==> src/rtl/mac_pkg.sv <==
// Shared types and arithmetic helpers for the MAC processing element.
// Helpers work on a 64-bit carrier, so accumulator widths up to 63 bits are supported.
package mac_pkg;

   localparam int MAX_W = 64;

   typedef logic [MAX_W-1:0] wide_t;

   typedef struct packed {
      logic valid;
      logic first;
      logic last;
   } tag_t;

   function automatic wide_t ext_val(input wide_t v, input int w, input logic sgn);
      wide_t mask;
      mask = ~wide_t'(0) >> (MAX_W - w);
      if (sgn && v[w-1]) return v | ~mask;
      return v & mask;
   endfunction

   function automatic wide_t max_val(input int w, input logic sgn);
      return sgn ? (~wide_t'(0) >> (MAX_W - w + 1)) : (~wide_t'(0) >> (MAX_W - w));
   endfunction

   function automatic wide_t min_val(input int w, input logic sgn);
      return sgn ? (~wide_t'(0) << (w - 1)) : '0;
   endfunction

   // Both operands are w-bit values; the 64-bit sum cannot overflow for w <= 63,
   // so the clamp compares against the true mathematical result.
   function automatic wide_t sat_add(input wide_t a, input wide_t b, input int w,
                                     input logic sgn, input logic sat);
      wide_t sum;
      wide_t hi;
      wide_t lo;
      sum = ext_val(a, w, sgn) + ext_val(b, w, sgn);
      hi  = max_val(w, sgn);
      lo  = min_val(w, sgn);
      if (sat) begin
         if (sgn) begin
            if ($signed(sum) > $signed(hi)) sum = hi;
            else if ($signed(sum) < $signed(lo)) sum = lo;
         end else if (sum > hi) begin
            sum = hi;
         end
      end
      return sum;
   endfunction

endpackage

==> src/rtl/mac_mul_pipe.sv <==
// Lane multipliers, lane sum and a tagged MUL_STAGES-deep pipeline.
module mac_mul_pipe
   import mac_pkg::*;
#(
   parameter int A_WIDTH    = 8,
   parameter int B_WIDTH    = 8,
   parameter int ACC_WIDTH  = 32,
   parameter int LANES      = 1,
   parameter int MUL_STAGES = 1
) (
   input  logic                       clk,
   input  logic                       rst,
   input  logic                       en,
   input  logic                       sgn,
   input  tag_t                       in_tag,
   input  logic [LANES*A_WIDTH-1:0]   a_i,
   input  logic [LANES*B_WIDTH-1:0]   b_i,
   output logic [ACC_WIDTH-1:0]       out_sum,
   output tag_t                       out_tag,
   output logic                       any_valid
);

   logic [ACC_WIDTH-1:0] lane_sum;
   logic [ACC_WIDTH-1:0] sum_q [MUL_STAGES];
   logic [ACC_WIDTH-1:0] sum_d [MUL_STAGES];
   tag_t                 tag_q [MUL_STAGES];
   tag_t                 tag_d [MUL_STAGES];

   // Operands are extended to the accumulator width first, so the low bits of the
   // product are exact in both signed and unsigned modes.
   always_comb begin
      logic [ACC_WIDTH-1:0] a_ext;
      logic [ACC_WIDTH-1:0] b_ext;
      lane_sum = '0;
      a_ext    = '0;
      b_ext    = '0;
      for (int l = 0; l < LANES; l++) begin
         a_ext    = ACC_WIDTH'(ext_val(wide_t'(a_i[l*A_WIDTH +: A_WIDTH]), A_WIDTH, sgn));
         b_ext    = ACC_WIDTH'(ext_val(wide_t'(b_i[l*B_WIDTH +: B_WIDTH]), B_WIDTH, sgn));
         lane_sum = lane_sum + a_ext * b_ext;
      end
   end

   always_comb begin
      sum_d = sum_q;
      tag_d = tag_q;
      if (en) begin
         sum_d[0] = lane_sum;
         tag_d[0] = in_tag;
         for (int s = 1; s < MUL_STAGES; s++) begin
            sum_d[s] = sum_q[s-1];
            tag_d[s] = tag_q[s-1];
         end
      end
   end

   always_ff @(posedge clk) begin
      if (rst) begin
         for (int s = 0; s < MUL_STAGES; s++) begin
            sum_q[s] <= '0;
            tag_q[s] <= '0;
         end
      end else begin
         sum_q <= sum_d;
         tag_q <= tag_d;
      end
   end

   always_comb begin
      any_valid = 1'b0;
      for (int s = 0; s < MUL_STAGES; s++) any_valid = any_valid | tag_q[s].valid;
   end

   assign out_sum = sum_q[MUL_STAGES-1];
   assign out_tag = tag_q[MUL_STAGES-1];

endmodule

==> src/rtl/mac_pe.sv <==
// Systolic-array processing element: term countdown, accumulator, operand
// forwarding and the daisy-chained result path.
module mac_pe
   import mac_pkg::*;
#(
   parameter int A_WIDTH    = 8,
   parameter int B_WIDTH    = 8,
   parameter int ACC_WIDTH  = 32,
   parameter int CNT_WIDTH  = 8,
   parameter int LANES      = 1,
   parameter int MUL_STAGES = 1
) (
   input  logic                       clk,
   input  logic                       rst,
   input  logic                       en,
   input  logic                       cfg_signed,
   input  logic                       cfg_sat,
   input  logic                       num_valid,
   input  logic [CNT_WIDTH-1:0]       num,
   output logic                       num_valid_r,
   output logic [CNT_WIDTH-1:0]       num_r,
   input  logic [LANES*A_WIDTH-1:0]   a_i,
   input  logic [LANES*B_WIDTH-1:0]   b_i,
   output logic [LANES*A_WIDTH-1:0]   a_r,
   output logic [LANES*B_WIDTH-1:0]   b_r,
   input  logic                       result_in_valid,
   input  logic [ACC_WIDTH-1:0]       result_in,
   output logic                       result_out_valid,
   output logic [ACC_WIDTH-1:0]       result_out,
   output logic                       busy,
   output logic                       collide
);

   logic [CNT_WIDTH-1:0]     cnt_q, cnt_d;
   logic [ACC_WIDTH-1:0]     acc_q, acc_d;
   logic [ACC_WIDTH-1:0]     result_q, result_d;
   logic                     result_valid_q, result_valid_d;
   logic                     collide_q, collide_d;
   logic                     nv_r_q, nv_r_d;
   logic [CNT_WIDTH-1:0]     num_r_q, num_r_d;
   logic [LANES*A_WIDTH-1:0] a_r_q, a_r_d;
   logic [LANES*B_WIDTH-1:0] b_r_q, b_r_d;

   tag_t                     in_tag;
   tag_t                     pipe_tag;
   logic [ACC_WIDTH-1:0]     pipe_sum;
   logic                     pipe_busy;

   // A fresh num_valid restarts the countdown; terms already in flight carry their own tags.
   always_comb begin
      in_tag.valid = num_valid || (cnt_q != '0);
      in_tag.first = num_valid;
      in_tag.last  = (num_valid && (num == '0)) || (!num_valid && (cnt_q == CNT_WIDTH'(1)));
   end

   mac_mul_pipe #(
      .A_WIDTH   (A_WIDTH),
      .B_WIDTH   (B_WIDTH),
      .ACC_WIDTH (ACC_WIDTH),
      .LANES     (LANES),
      .MUL_STAGES(MUL_STAGES)
   ) u_mul_pipe (
      .clk      (clk),
      .rst      (rst),
      .en       (en),
      .sgn      (cfg_signed),
      .in_tag   (in_tag),
      .a_i      (a_i),
      .b_i      (b_i),
      .out_sum  (pipe_sum),
      .out_tag  (pipe_tag),
      .any_valid(pipe_busy)
   );

   always_comb begin
      cnt_d          = cnt_q;
      acc_d          = acc_q;
      result_d       = result_q;
      result_valid_d = result_valid_q;
      collide_d      = collide_q;
      nv_r_d         = nv_r_q;
      num_r_d        = num_r_q;
      a_r_d          = a_r_q;
      b_r_d          = b_r_q;
      if (en) begin
         if (num_valid) cnt_d = num;
         else if (cnt_q != '0) cnt_d = cnt_q - CNT_WIDTH'(1);
         nv_r_d         = num_valid;
         num_r_d        = num;
         a_r_d          = a_i;
         b_r_d          = b_i;
         result_d       = result_in;
         result_valid_d = result_in_valid;
         if (pipe_tag.valid) begin
            acc_d = ACC_WIDTH'(sat_add(pipe_tag.first ? '0 : wide_t'(acc_q), wide_t'(pipe_sum),
                                       ACC_WIDTH, cfg_signed, cfg_sat));
            // A local completion takes the chain slot; any upstream result is dropped.
            if (pipe_tag.last) begin
               result_d       = acc_d;
               result_valid_d = 1'b1;
               collide_d      = collide_q | result_in_valid;
            end
         end
      end
   end

   always_ff @(posedge clk) begin
      if (rst) begin
         cnt_q          <= '0;
         acc_q          <= '0;
         result_q       <= '0;
         result_valid_q <= 1'b0;
         collide_q      <= 1'b0;
         nv_r_q         <= 1'b0;
         num_r_q        <= '0;
         a_r_q          <= '0;
         b_r_q          <= '0;
      end else begin
         cnt_q          <= cnt_d;
         acc_q          <= acc_d;
         result_q       <= result_d;
         result_valid_q <= result_valid_d;
         collide_q      <= collide_d;
         nv_r_q         <= nv_r_d;
         num_r_q        <= num_r_d;
         a_r_q          <= a_r_d;
         b_r_q          <= b_r_d;
      end
   end

   assign num_valid_r      = nv_r_q;
   assign num_r            = num_r_q;
   assign a_r              = a_r_q;
   assign b_r              = b_r_q;
   assign result_out       = result_q;
   assign result_out_valid = result_valid_q;
   assign collide          = collide_q;
   assign busy             = (cnt_q != '0) || pipe_busy;

endmodule

==> config.mk <==
export PLATFORM = ihp-sg13g2
export DESIGN_NAME = mac_pe
export DESIGN_NICKNAME = d
export VERILOG_FILES = /design/src/rtl/mac_pkg.sv /design/src/rtl/mac_mul_pipe.sv /design/src/rtl/mac_pe.sv
export SDC_FILE = /design/constraint.sdc
export NUM_CORES = 1
export LEC_CHECK = 0
export ABC_AREA = 1
export BUFFER_PORTS_ARGS = -buffer_cell sg13g2_buf_2
export CAP_MARGIN = 20
export CORE_MARGIN = 22
export CORE_UTILIZATION = 40
export CTS_CLUSTER_SIZE = 8
export DETAILED_ROUTE_END_ITERATION = 12
export HOLD_SLACK_MARGIN = 0.05
export SLEW_MARGIN = 20
export SYNTH_ARGS = -nofsm -noshare
export SYNTH_HDL_FRONTEND = slang
export SYNTH_SLANG_ARGS = --single-unit
==> constraint.sdc <==
create_clock -name clk -period 4.37 [get_ports clk]
set_clock_uncertainty 0.2 [all_clocks]
set_input_delay 0.2185 -clock clk [delete_from_list [all_inputs] [get_ports clk]]
set_output_delay 0.2185 -clock clk [all_outputs]
set_load 0.02 [all_outputs]
---- Word level (Yosys, flattened, before mapping) ----
Index checks and enable logic that the tools add are counted.
word-level totals
  input port bits ......................... 63
  output and inout port bits .............. 60
  bits in registers ....................... 133
cells by class
  multipliers ............................. 1
  reductions and logical operators ........ 16
  eq/ne operators ......................... 1
  multiplexer cells ....................... 34
  order comparisons ....................... 3
  $add $sub $neg .......................... 2
  bitwise logic cells ..................... 1
operator list
  operator                                             count
  2-to-1 mux 64 bit                                    9
  2-to-1 mux 32 bit                                    13
  adder 64 bit                                         1
  > comparator 64 x 32 -> 1 bit                        1
  > comparator 64 x 33 -> 1 bit                        1
  less-than comparator 64 bit                          1
  multiplier 32 x 32 -> 32 bit                         1
  2-to-1 mux 8 bit                                     2
  2-to-1 mux 1 bit                                     10
  equality test 8 x 1 -> 1 bit, second input constant  1
  zero test 8 bit                                      1
  nonzero test 8 bit                                   1
  subtractor 8 x 1 -> 8 bit, second input constant     1
  logical AND 1 bit                                    6
  AND reduction 2 bit                                  2
  logical OR 1 bit                                     3
  AND reduction 3 bit                                  1
  nonzero test 2 bit                                   1
  zero test 1 bit                                      1
  OR 1 bit                                             1

---- Longest topological paths before layout ----
Gate-level depths: netlist of run 1.
  depth in word-level cells ............... 16
  gate-level depth with buffers ........... 42
  gate-level depth less buffers ........... 39

---- Hierarchy ----
A second synthesis of run 1 with hierarchy kept.
second synthesis, totals
  cells, all modules ...................... 2,014
  area total of the unflattened synthesis .. 23,516.1 µm²
by module, submodules not included
  module        seq. area each (µm²)  instances  area each (µm²)  cells each
  mac_pe        4,849.9               1          12,572.0         944
  mac_mul_pipe  979.8                 1          10,944.1         1,070

---- Least setup slack after synthesis of run 1 ----
OpenSTA, ideal clock, no wires.
  kind .................................... in2reg
  start ................................... input a_i[0]
  end ..................................... register u_mul_pipe.sum_q (netlist bit u_mul_pipe.out_sum[15])
  library setup time ...................... 0.118 ns
  stages .................................. 33
  data arrival time ....................... 2.880 ns
  setup slack ............................. 1.172 ns
  cell sequence ........................... buf_8 > nand3_1 > buf_4 > nor2_2 > a21oi_2 > a21oi_2 > xnor2_1 > or2_1 > buf_8 > nor2b_1 > inv_1 > xnor2_1 > xnor2_1 > inv_2 > nand2_2 > nand3_1 > buf_4 > nand3_1 > buf_4 > nand3_1 > nand3_1 > buf_2 > nand3_1 > nand2_2 > xor2_1 > or2_2 > buf_4 > nand3_1 > nand3_1 > nand2_1 > nand2b_2 > nor2b_2 > nor2b_2
between the ends
  cells in the longest elaborated chain, start to end .. 3
RTL lines
  element                           RTL line            RTL
  start, declared                   mac_pe.sv:22        input logic [LANES*A_WIDTH-1:0] a_i,
  2-to-1 mux 32 bit                 mac_pkg.sv:18       if (sgn && v[w-1]) return v | ~mask;
  2-to-1 mux 32 bit (*)             mac_pkg.sv:19       return v & mask;
  multiplier 32 x 32 -> 32 bit (*)  mac_mul_pipe.sv:40  lane_sum = lane_sum + a_ext * b_ext;
  end signal, assigned              mac_mul_pipe.sv:64  sum_q <= sum_d;
  end, declared                     mac_mul_pipe.sv:24  logic [ACC_WIDTH-1:0] sum_q [MUL_STAGES];
Every way passes the cells marked *; elsewhere a longest branch is shown, timed or not. The select of a mux whose other input is x is not followed.
A chain may end at the register's enable or synchronous reset.

---- Final worst setup path of run 1 ----
  start ................................... register u_mul_pipe.tag_q (netlist bit u_mul_pipe.out_tag[1])
  end ..................................... register result_q[29] (netlist: result_out[29])
between the ends
  cells in the longest elaborated chain, start to end .. 16
RTL lines
  element                      RTL line            RTL
  start, declared              mac_mul_pipe.sv:26  tag_t tag_q [MUL_STAGES];
  start signal, assigned       mac_mul_pipe.sv:65  tag_q <= tag_d;
  2-to-1 mux 32 bit (*)        mac_pe.sv:95        acc_d = ACC_WIDTH'(sat_add(pipe_tag.first ? '0 : wide_t'(acc_q), wide_t'(pipe_sum),
  logical AND 1 bit            mac_pkg.sv:18
  2-to-1 mux 1 bit             mac_pkg.sv:18
  2-to-1 mux 1 bit             mac_pe.sv:94        if (pipe_tag.valid) begin
  2-to-1 mux 1 bit             mac_pe.sv:85        if (en) begin
  2-to-1 mux 64 bit (*)        mac_pkg.sv:19
  2-to-1 mux 64 bit (*)        mac_pe.sv:94
  2-to-1 mux 64 bit (*)        mac_pe.sv:85
  adder 64 bit (*)             mac_pkg.sv:37       sum = ext_val(a, w, sgn) + ext_val(b, w, sgn);
  less-than comparator 64 bit  mac_pkg.sv:43       else if ($signed(sum) < $signed(lo)) sum = lo;
  2-to-1 mux 32 bit            mac_pkg.sv:43
  2-to-1 mux 32 bit            mac_pkg.sv:42       if ($signed(sum) > $signed(hi)) sum = hi;
  2-to-1 mux 32 bit            mac_pkg.sv:41       if (sgn) begin
  2-to-1 mux 32 bit (*)        mac_pkg.sv:40       if (sat) begin
  2-to-1 mux 32 bit (*)        mac_pe.sv:98        if (pipe_tag.last) begin
  2-to-1 mux 32 bit (*)        mac_pe.sv:94
  end signal, assigned         mac_pe.sv:121       result_q <= result_d;
  end, declared                mac_pe.sv:36        logic [ACC_WIDTH-1:0] result_q, result_d;
Marks and branches as above.

==> results.py, run 1 <==
metrics = {
    "place": {
        "post-dp-hpwl_mm": 36.96,
        "place_ws_ps": 609.0,
        "port_buffers": 122,
        "routabilityCongestion": 0.4982,
    },
    "yosys": {
        "synth_common_cells": "nand2_1 (400), inv_1 (211), a21oi_1 (203), xnor2_1 (172), nor2_1 (141)",
        "yosysSeqAreaShare_pct": 26.41,
        "synth_largest_area_cell": "dfrbpq_1",
        "synthFlopType": "dfrbpq_1",
        "ys_top_cells_by_area": "dfrbpq_1 (26%), nand2_1 (13%), xnor2_1 (11%)",
        "synth_most_common_cell": "nand2_1",
        "netlist_area_um2": 21890,
        "synth.mux.area_fraction_pct": 0,
        "synth-compound-area-share_pct": 15.64,
        "yosysWarnings": 1,
        "synth_xor_area_share_pct": 13.66,
        "ys_types": 36,
        "synth_comb_area_leader": "simple AND/OR/NAND/NOR gates",
        "synthesis.instances": 1895,
        "yosys.area_share.simple_pct": 32.41,
        "ys_ff_latch": 118,
        "avgSynthCellArea_um2": 11.55,
        "yosysTopAreaCellShare_pct": 26.41,
    },
    "cts": {
        "htree_levels": 5,
        "cts.repair.resized": 0,
        "cts_inserted_buffers": 49,
        "cts.sinks": 118,
        "cts.clk_slew.worst_paths_ps": 30,
        "cts_tree": "done",
        "cts-root-buf": "buf_8",
        "cts.path.max_buffers": 3,
        "clk_latency_ps": 370,
    },
    "floorplanning": {
        "die_w_um": 277.9,
        "ios": 123,
        "core_um2": 53900,
        "initial_core_util_pct": 40.60,
        "die-area_um2": 77230,
        "nWellTaps": 0,
        "chipHeight_um": 277.9,
        "rows": 61,
    },
    "setup_path": {
        "startpoint_type": "flop",
        "critPathCaptureType": "flop",
        "regToRegStartpoint": "u_mul_pipe.out_tag[1]$_SDFFE_PP0P_",
        "cp.arrival_ps": 3810,
        "cp_top_family": "simple AND/OR/NAND/NOR gates",
        "crit_top_cell": "nand2_1",
        "critPathKind": "flop to flop",
        "reg2reg_depth": 39,
        "worstPathRequired_ps": 4420,
        "slowest_delay_ps": 280,
        "path_depth": 39,
        "critPathSlowestCell": "dfrbpq_1",
        "cp_num_buf_inv": 5,
        "startpoint": "u_mul_pipe.out_tag[1]$_SDFFE_PP0P_",
        "worstPathMaxFanout": 8,
    },
    "sta": {
        "setup-tns-final_ps": 0,
        "maxSlewHeadroom_pct": 86.19,
        "drv_fanout": 1,
        "tightest_slew_ps": 346.2,
        "rsz0062_at_grt": "false",
        "fmax_ghz": 0.2654,
        "hold_viol_final": 0,
        "finalSetupViolCount": 0,
        "final.min_clock_period_ps": 3768,
        "fin_ws_ps": 602.2,
        "period_share_pct": 86.22,
        "slew_viol_final": 0,
    },
    "drt": {
        "postRouteAntennaNets": 0,
        "drc_errors": 0,
        "wirelength_mm": 45.33,
        "dr.pass1.iters": 5,
        "viasPerCell": 5.506,
        "post_drt_wl_per_cell_um": 20.20,
        "vias": 12360,
        "drt_iter0_markers": 556,
    },
    "job": {
        "cap_violations": 0,
    },
    "grt": {
        "grt_max_degree": 17,
        "grt_pass1_wl_mm": 72.31,
        "grt_usage_pct": 7.681,
        "antenna_found_initial": 0,
        "grt_pass1_vias": 12240,
        "grt_overflow": 0,
    },
    "layout": {
        "drive_gt1_share_pct": 10.38,
        "final_nets": 2299,
        "diodes": 0,
        "syn_to_final_growth_pct": 17.58,
    },
    "power_and_ir_drop": {
        "leakage_nw": 1878,
        "powerDensity_nw_per_um2": 190.6,
        "ir_drop_mv": 5.821,
    },
    "worst_hold_path": {
        "hp-start": "cfg_sat",
        "min_path_type": "input port to flop",
        "holdPathStages": 6,
    },
    "status": {
        "violations": "fanout limit",
        "status": "finished, violations left",
    },
}
-- stage by stage --
stage	area, um^2	instances	power [W]	utilization (%)	hold WS [ps]
floorplan	22730	2012	0.003095	-	79.23
finish	25730	2244	0.004904	47.74	63.87
global route	25730	2244	0.005204	47.74	71.50
detailed placement	23260	2129	0.003337	43.15	85.83
CTS	25730	2244	0.004927	47.74	51.98
global placement	23260	2129	0.003307	43.15	86.76
-- area by class of cell --
| cell class | instances | area (um^2) |
|---|---|---|
| inverter | 219 | 1232 |
| clock inverter | 10 | 54.43 |
| timing repair buffer | 284 | 2798 |
| tie | 118 | 856.4 |
| clock buffer | 49 | 1504 |
| fill | 3384 | 28170 |
| sequential | 118 | 5781 |
| multi-input combinational | 1446 | 13510 |
-- metal layers --
layer   track usage, %  vias to the layer above  routed length, um
Metal5               0                        -                  0
Metal4          0.1623                        0               1617
Metal2           19.11                     5468              24220
Metal1               -                     6658                  -
Metal3           12.19                      229              19500
-- logic make-up after synthesis --
| kind of cell | count (synthesis) |
|---|---|
| and+or+nand+nor | 874 |
| AOI/OAI and AO/OA | 366 |
| buffers and inverters | 330 |
| xor gates and xnor gates | 206 |
| DFF | 118 |
| other | 1 |
-- report_power, final --
| group | internal [W] | switching [W] | total (W) |
|---|---|---|---|
| Clock | 0.00109 | 0.000451 | 0.00154 |
| Combinational | 0.000753 | 0.000982 | 0.00174 |
| Sequential | 0.00159 | 0.0000372 | 0.00163 |
| Total | 0.00343 | 0.00147 | 0.00490 |
-- worst register-to-register path, delay by kind of cell, from the launching register on --
kind            cells  stage delay (ps)
compound gates      2              210
buf+inv             5              700
flops               1              280
simple gates       32             2280
-- final timing paths --
check,endpoint,slack [ps]
worst max-delay path,result_out[29]$_SDFFE_PP0P_,600
worst min-delay path,acc_q[31]$_SDFFE_PP0P_,60
worst max register to register,result_out[29]$_SDFFE_PP0P_,600
worst min register to register,num_r[7]$_SDFFE_PP0P_,100
-- flip-flops by register name (all words and copies together) (netlist names) --
signal	flops
a_r	8
acc_q	32
b_r	8
cnt_q	8
collide	1
num_r	8
result_out	32
result_out_valid	1
u_mul_pipe.any_valid	1
u_mul_pipe.out_sum	17
u_mul_pipe.out_tag	2
-- timing repair --
item,CTS,global route
setup buffers,0,0
endpoints found under the hold margin,66,0
setup endpoints to repair,0,0
hold buffers,56,0
-- cell usage in the layout (no fill, tap or decap), drive strengths merged, types with 2 or more instances in the layout --
master	Yosys	final
a21o	6	6
a21oi	211	211
a221oi	2	2
a22oi	15	15
and2	41	41
buf	111	277
dfrbpq	118	118
dlygate4sd3	0	56
inv	219	229
nand2	430	430
nand2b	48	48
nand3	126	126
nand3b	6	6
nand4	6	6
nor2	147	147
nor2b	29	29
nor3	25	25
nor4	2	2
o21ai	132	132
or2	13	13
tiehi	1	118
xnor2	172	172
xor2	34	34
(Power assumes the default switching activity.)
==> run 2: changes to the inputs <==
--- a/config.mk
+++ b/config.mk
@@ -7,7 +7,7 @@
 export LEC_CHECK = 0
 export ABC_AREA = 1
 export BUFFER_PORTS_ARGS = -buffer_cell sg13g2_buf_2
-export CAP_MARGIN = 20
+export CAP_MARGIN = 0
 export CORE_MARGIN = 22
 export CORE_UTILIZATION = 40
 export CTS_CLUSTER_SIZE = 8
==> constraint.sdc (replaced) <==
create_clock -name clk -period 4.2 [get_ports clk]
set_clock_uncertainty 0.2 [all_clocks]
set_input_delay 0.21 -clock clk [delete_from_list [all_inputs] [get_ports clk]]
set_output_delay 0.21 -clock clk [all_outputs]
set_load 0.02 [all_outputs]
==> run 2 against run 1 <==
The flow still finishes with violations (fanout limit). Die area stayed put. Sequential cell count unchanged. Cell area rose by 0.74%. Worst setup slack got worse by 190 ps. Combinational power grew 4%. Final cell count rose by 0.67%. First-iteration DRC count is 4.3% higher. Routed wire length decreased by 0.23%. Largest cell class unchanged. Largest power group unchanged. Highest routed layer unchanged.
==> results.py, run 2 (synthesized netlist as in run 1, its figures left out) <==
metrics = {
    "layout": {
        "post-route-util_pct": 48.09,
        "syn_to_final_growth_pct": 18.45,
        "final_cells": 2259,
        "diodes": 0,
        "fillers": 3364,
        "layout_commonest_cell": "nand2_1",
        "final_nets": 2314,
        "drive_gt1_share_pct": 10.54,
        "seqCellArea_um2": 5782,
        "multiInputGateArea_um2": 13520,
        "mostFrequentLayoutCells": "nand2_1 (399), inv_1 (221), a21oi_1 (202), xnor2_1 (172), nor2_1 (141)",
    },
    "power_and_ir_drop": {
        "leakage_nw": 1870,
        "powerDensity_nw_per_um2": 197.0,
        "ir_drop_mv": 5.268,
    },
    "drt": {
        "postRouteAntennaNets": 0,
        "viasPerCell": 5.418,
        "drt_iter0_markers": 580,
        "drc_errors": 0,
        "drt-metal2-wl_mm": 24.86,
        "top_layer": "Metal4",
        "dr_wl_metal4_mm": 1.348,
        "dr.pass1.iters": 4,
        "vias": 12240,
        "wirelength_mm": 45.23,
        "post_drt_wl_per_cell_um": 20.02,
        "metal3WireLength_mm": 19.02,
    },
    "sta": {
        "final.min_clock_period_ps": 3785,
        "hold_viol_final": 0,
        "period_share_pct": 90.12,
        "fin_ws_ps": 415.0,
        "slew_viol_final": 0,
        "maxSlewHeadroom_pct": 86.69,
        "drv_fanout": 1,
        "tightest_slew_ps": 333.6,
        "rsz0062_at_grt": "false",
        "fmax_ghz": 0.2642,
        "finalSetupViolCount": 0,
        "setup-tns-final_ps": 0,
    },
    "grt": {
        "grt_pass1_vias": 12190,
        "grt_usage_pct": 7.709,
        "grt_max_degree": 17,
        "grt_overflow": 0,
        "grt_pass1_wl_mm": 72.53,
        "antenna_found_initial": 0,
    },
    "setup_path": {
        "crit_top_cell": "nand2_1",
        "critPathSlowestCell": "dlygate4sd3_1",
        "reg2reg_slack_ps": 410,
        "startpoint_type": "flop",
        "critPathKind": "flop to flop",
        "slowest_delay_ps": 390,
        "worstPathRequired_ps": 4250,
        "critPathCaptureType": "flop",
        "cp.arrival_ps": 3840,
        "reg2reg_depth": 41,
        "worstPathMaxFanout": 7,
    },
    "job": {
        "cap_violations": 0,
    },
    "cts": {
        "cts_inserted_buffers": 49,
        "cts.sinks": 118,
        "clk_latency_ps": 370,
        "htree_levels": 5,
        "cts-root-buf": "buf_8",
        "cts_tree": "done",
        "cts.path.max_buffers": 3,
        "cts.clk_slew.worst_paths_ps": 20,
    },
    "floorplanning": {
        "chipHeight_um": 277.9,
        "core_um2": 53900,
        "nWellTaps": 0,
        "ios": 123,
        "die_w_um": 277.9,
        "initial_core_util_pct": 40.60,
        "rows": 61,
        "die-area_um2": 77230,
    },
    "worst_hold_path": {
        "holdPathStages": 4,
        "min_path_type": "input port to flop",
    },
    "place": {
        "place_inst": 2134,
        "place_ws_ps": 500.0,
        "port_buffers": 122,
        "post-dp-hpwl_mm": 37.40,
        "routabilityCongestion": 0.4975,
    },
    "status": {
        "status": "finished, violations left",
        "violations": "fanout limit",
    },
}
-- run 2: per-layer routing --
| metal | vias up | track usage, % |
|---|---|---|
| Metal5 | - | 0 |
| Metal4 | 0 | 0.02239 |
| Metal3 | 215 | 11.92 |
| Metal2 | 5339 | 19.72 |
| Metal1 | 6685 | - |
-- run 2: layout make-up --
type                       instances  share of cell area (%)
tie                              118                   3.304
multi-input combinational       1446                   52.14
timing repair buffer             299                   11.49
clock inverter                    10                  0.2100
sequential                       118                   22.31
inverter                         219                   4.753
clock buffer                      49                   5.802
-- run 2: worst paths after layout --
check	from	endpoint
max reg2reg	u_mul_pipe.out_tag[1]$_SDFFE_PP0P_	result_out[27]$_SDFFE_PP0P_
min reg2reg	result_out[28]$_SDFFE_PP0P_	result_out[28]$_SDFFE_PP0P_
max	u_mul_pipe.out_tag[1]$_SDFFE_PP0P_	result_out[27]$_SDFFE_PP0P_
min	a_i[0]	u_mul_pipe.out_sum[1]$_SDFFE_PP0P_
-- run 2: worst max-delay path: cells and delay by family, from the launching register on --
family	cells	cell delay (ps)
AND/OR/NAND/NOR	34	2290
AO/OA/AOI/OAI	2	180
buffers and inverters	5	750
flip-flops	1	230
-- run 2: metrics by stage --
step	area [um^2]	hold WS [ps]	power (W)
floorplan	22730	79.23	0.003221
global placement	23290	82.05	0.003442
detailed placement	23290	87.68	0.003472
CTS	25890	57.30	0.005127
global route	25920	62.62	0.005429
finish	25920	67.84	0.005105
-- run 2: where the power goes --
group / internal (W) / total (W) / switching (W)
sequential: 0.00165 / 0.00169 / 0.0000401
clock: 0.00113 / 0.00160 / 0.000463
combinational: 0.000792 / 0.00181 / 0.00102
-- run 2: what timing repair did --
action	CTS	global route
setup buffers	0	2
hold buffers	64	0
setup endpoints to repair	0	1
resized for setup	0	6
hold endpoints to repair	72	0
==> run 3: changes to the inputs <==
--- a/config.mk
+++ b/config.mk
@@ -5,7 +5,6 @@
 export SDC_FILE = /design/constraint.sdc
 export NUM_CORES = 1
 export LEC_CHECK = 0
-export ABC_AREA = 1
 export BUFFER_PORTS_ARGS = -buffer_cell sg13g2_buf_2
 export CAP_MARGIN = 0
 export CORE_MARGIN = 22
==> run 3 against run 2 <==
Critical path type is now input port to flop. Routed wire length rose by 38%. Via count increased by 29%. Synthesized area is 21% higher. Maximum frequency increased by 0.45%. Cell area up 13%. Largest power group unchanged. Sequential share of layout area is 2.5 points lower. Non-clock buffer count rose by 57. Sequential power about the same. Die area rose by 17%. The flow still finishes with violations (fanout limit).
==> results.py, run 3 <==
metrics = {
    "status": {
        "status": "finished, violations left",
        "violations": "fanout limit",
    },
    "grt": {
        "grt_usage_pct": 8.897,
        "grt_overflow": 0,
        "grt_max_degree": 17,
        "grt_pass1_wl_mm": 97.21,
        "antenna_found_initial": 0,
        "grt_pass1_vias": 15060,
    },
    "cts": {
        "clk_latency_ps": 370,
        "cts-root-buf": "buf_8",
        "cts.sinks": 118,
        "cts.clk_slew.worst_paths_ps": 30,
        "cts.path.max_buffers": 3,
        "htree_levels": 5,
        "cts_tree": "done",
        "cts_inserted_buffers": 49,
    },
    "yosys": {
        "netlist_area_um2": 26380,
        "avgSynthCellArea_um2": 11.89,
        "synth_common_cells": "a21oi_1 (264), nor2_1 (248), nand2_1 (240), o21ai_1 (222), buf_1 (183)",
        "yosysSeqAreaShare_pct": 21.91,
        "ys_ff_latch": 118,
        "ys_top_cells_by_area": "dfrbpq_1 (22%), xnor2_1 (9.5%), a21oi_1 (9.1%)",
        "yosysTopAreaCellShare_pct": 21.91,
        "synthesis.instances": 2218,
        "synthFlopType": "dfrbpq_1",
        "synth_most_common_cell": "a21oi_1",
        "ys_types": 41,
        "synth_largest_area_cell": "dfrbpq_1",
        "yosysWarnings": 1,
    },
    "floorplanning": {
        "chipHeight_um": 300.8,
        "die-area_um2": 90490,
        "core_um2": 64920,
        "ios": 123,
        "die_w_um": 300.8,
        "initial_core_util_pct": 40.64,
        "nWellTaps": 0,
        "rows": 67,
    },
    "drt": {
        "wirelength_mm": 62.62,
        "postRouteAntennaNets": 0,
        "dr.pass1.iters": 5,
        "post_drt_wl_per_cell_um": 25.27,
        "vias": 15840,
        "drt_iter0_markers": 872,
        "viasPerCell": 6.391,
        "drc_errors": 0,
    },
    "sta": {
        "rsz0062_at_grt": "false",
        "drv_fanout": 1,
        "finalSetupViolCount": 0,
        "fin_ws_ps": 431.9,
        "tightest_slew_ps": 437.9,
        "final.min_clock_period_ps": 3768,
        "hold_ws_ps": 104.4,
        "period_share_pct": 89.72,
        "maxSlewHeadroom_pct": 82.54,
        "fmax_ghz": 0.2654,
        "hold_viol_final": 0,
        "slew_viol_final": 0,
        "setup-tns-final_ps": 0,
    },
    "layout": {
        "drive_gt1_share_pct": 8.071,
        "final_nets": 2533,
        "syn_to_final_growth_pct": 10.65,
        "layout_commonest_cell": "a21oi_1",
        "final_cells": 2478,
        "mostFrequentLayoutCells": "a21oi_1 (264), nor2_1 (248), nand2_1 (240), o21ai_1 (222), buf_1 (178)",
        "diodes": 0,
    },
    "power_and_ir_drop": {
        "powerDensity_nw_per_um2": 175.8,
        "leakage_nw": 2358,
        "finalPower_w": 0.005131,
        "ir_drop_mv": 17.63,
    },
    "job": {
        "cap_violations": 0,
    },
    "setup_path": {
        "worstPathMaxFanout": 8,
        "startpoint_type": "input port",
        "crit_top_cell": "o21ai_1",
        "critPathCaptureType": "flop",
        "critPathKind": "input port to flop",
        "cp.arrival_ps": 3800,
        "cp_num_buf_inv": 4,
        "critPathSlowestCell": "xor2_1",
        "slowest_delay_ps": 350,
        "worstPathRequired_ps": 4230,
        "cp_top_family": "compound AO/OA/AOI/OAI gates",
        "path_cells": "dlygate4sd3_1 -> buf_2 -> buf_2 -> buf_1 -> a22oi_1 -> o21ai_1 -> nor2b_1 -> o21ai_1 -> xnor2_1 -> xor2_1 -> xnor2_1 -> nand3_1 -> and3_1 -> o21ai_1 -> nand3_1 -> a221oi_1 -> a221oi_1 -> o21ai_1 -> a21oi_1 -> nor4_2",
    },
    "place": {
        "place_ws_ps": 482.1,
        "place_inst": 2366,
        "routabilityCongestion": 0.5051,
        "post-dp-hpwl_mm": 50.04,
        "port_buffers": 122,
    },
    "worst_hold_path": {
        "min_path_type": "flop to flop",
    },
}
==> run 3: worst register-to-register path, delay by kind of cell, from the launching register on <==
kind	cells	stage delay (ps)
buffers and inverters	2	350
AO/OA/AOI/OAI	11	1840
flip-flops	1	230
AND/OR/NAND/NOR	4	670
==> run 3: per-layer routing <==
layer   track usage [%]  part of all wire (%)  wire length (um)
Metal4           0.1337                   5.5              3454
Metal3            13.76                    43             26640
Metal5                0                  0.13                83
Metal2            22.63                    52             32440
==> run 3: final timing paths <==
path | startpoint | slack, ps | cells after the start | end
min reg2reg | a_r[7]$_SDFFE_PP0P_ | 100 | 2 | a_r[7]$_SDFFE_PP0P_
max reg2reg | u_mul_pipe.out_sum[0]$_SDFFE_PP0P_ | 800 | 17 | result_out[29]$_SDFFE_PP0P_
min | a_r[7]$_SDFFE_PP0P_ | 100 | 2 | a_r[7]$_SDFFE_PP0P_
max | b_i[3] | 430 | 20 | u_mul_pipe.out_sum[14]$_SDFFE_PP0P_
==> run 3: kinds of logic (layout without fill, tap and decap cells) <==
logic type,Yosys count,count (layout),share of synthesized area [%]
flip-flops,118,118,21.91
XOR/XNOR,220,220,12.11
multiplexers,13,13,0.8942
other,1,118,0.02751
AND/OR/NAND/NOR,905,905,29.20
AO/OA/AOI/OAI,637,637,23.81
buffers and inverters,324,467,12.05
==> run 3: timing repair <==
item | 4_1_cts | 5_1_grt
setup buffers | 0 | 0
gates resized for setup | 0 | 0
hold buffers | 53 | 0
endpoints found under the hold margin | 68 | 0
==> run 3: area by class of cell <==
type                    instances  area, um^2
clock buffers                  49        1504
clock inverters                10       54.43
repair buffers                356        3291
tie cells                     118       856.4
multi-input cells            1775       17410
inverters                      52       290.3
flip-flops and latches        118        5781
fillers                      4114       35720
==> run 3: report_power, final <==
part	switching, W	internal, W
combinational	0.00106	0.000706
clock	0.000513	0.00114
sequential	0.0000670	0.00165
total	0.00164	0.00349
==> run 3: per-stage QoR <==
stage / util (%) / area [um^2]
floorplan: - / 27230
detailed placement: 41.23 / 26770
global placement: 41.23 / 26770
global route: 44.97 / 29190
CTS: 44.97 / 29190
finish: 44.97 / 29190
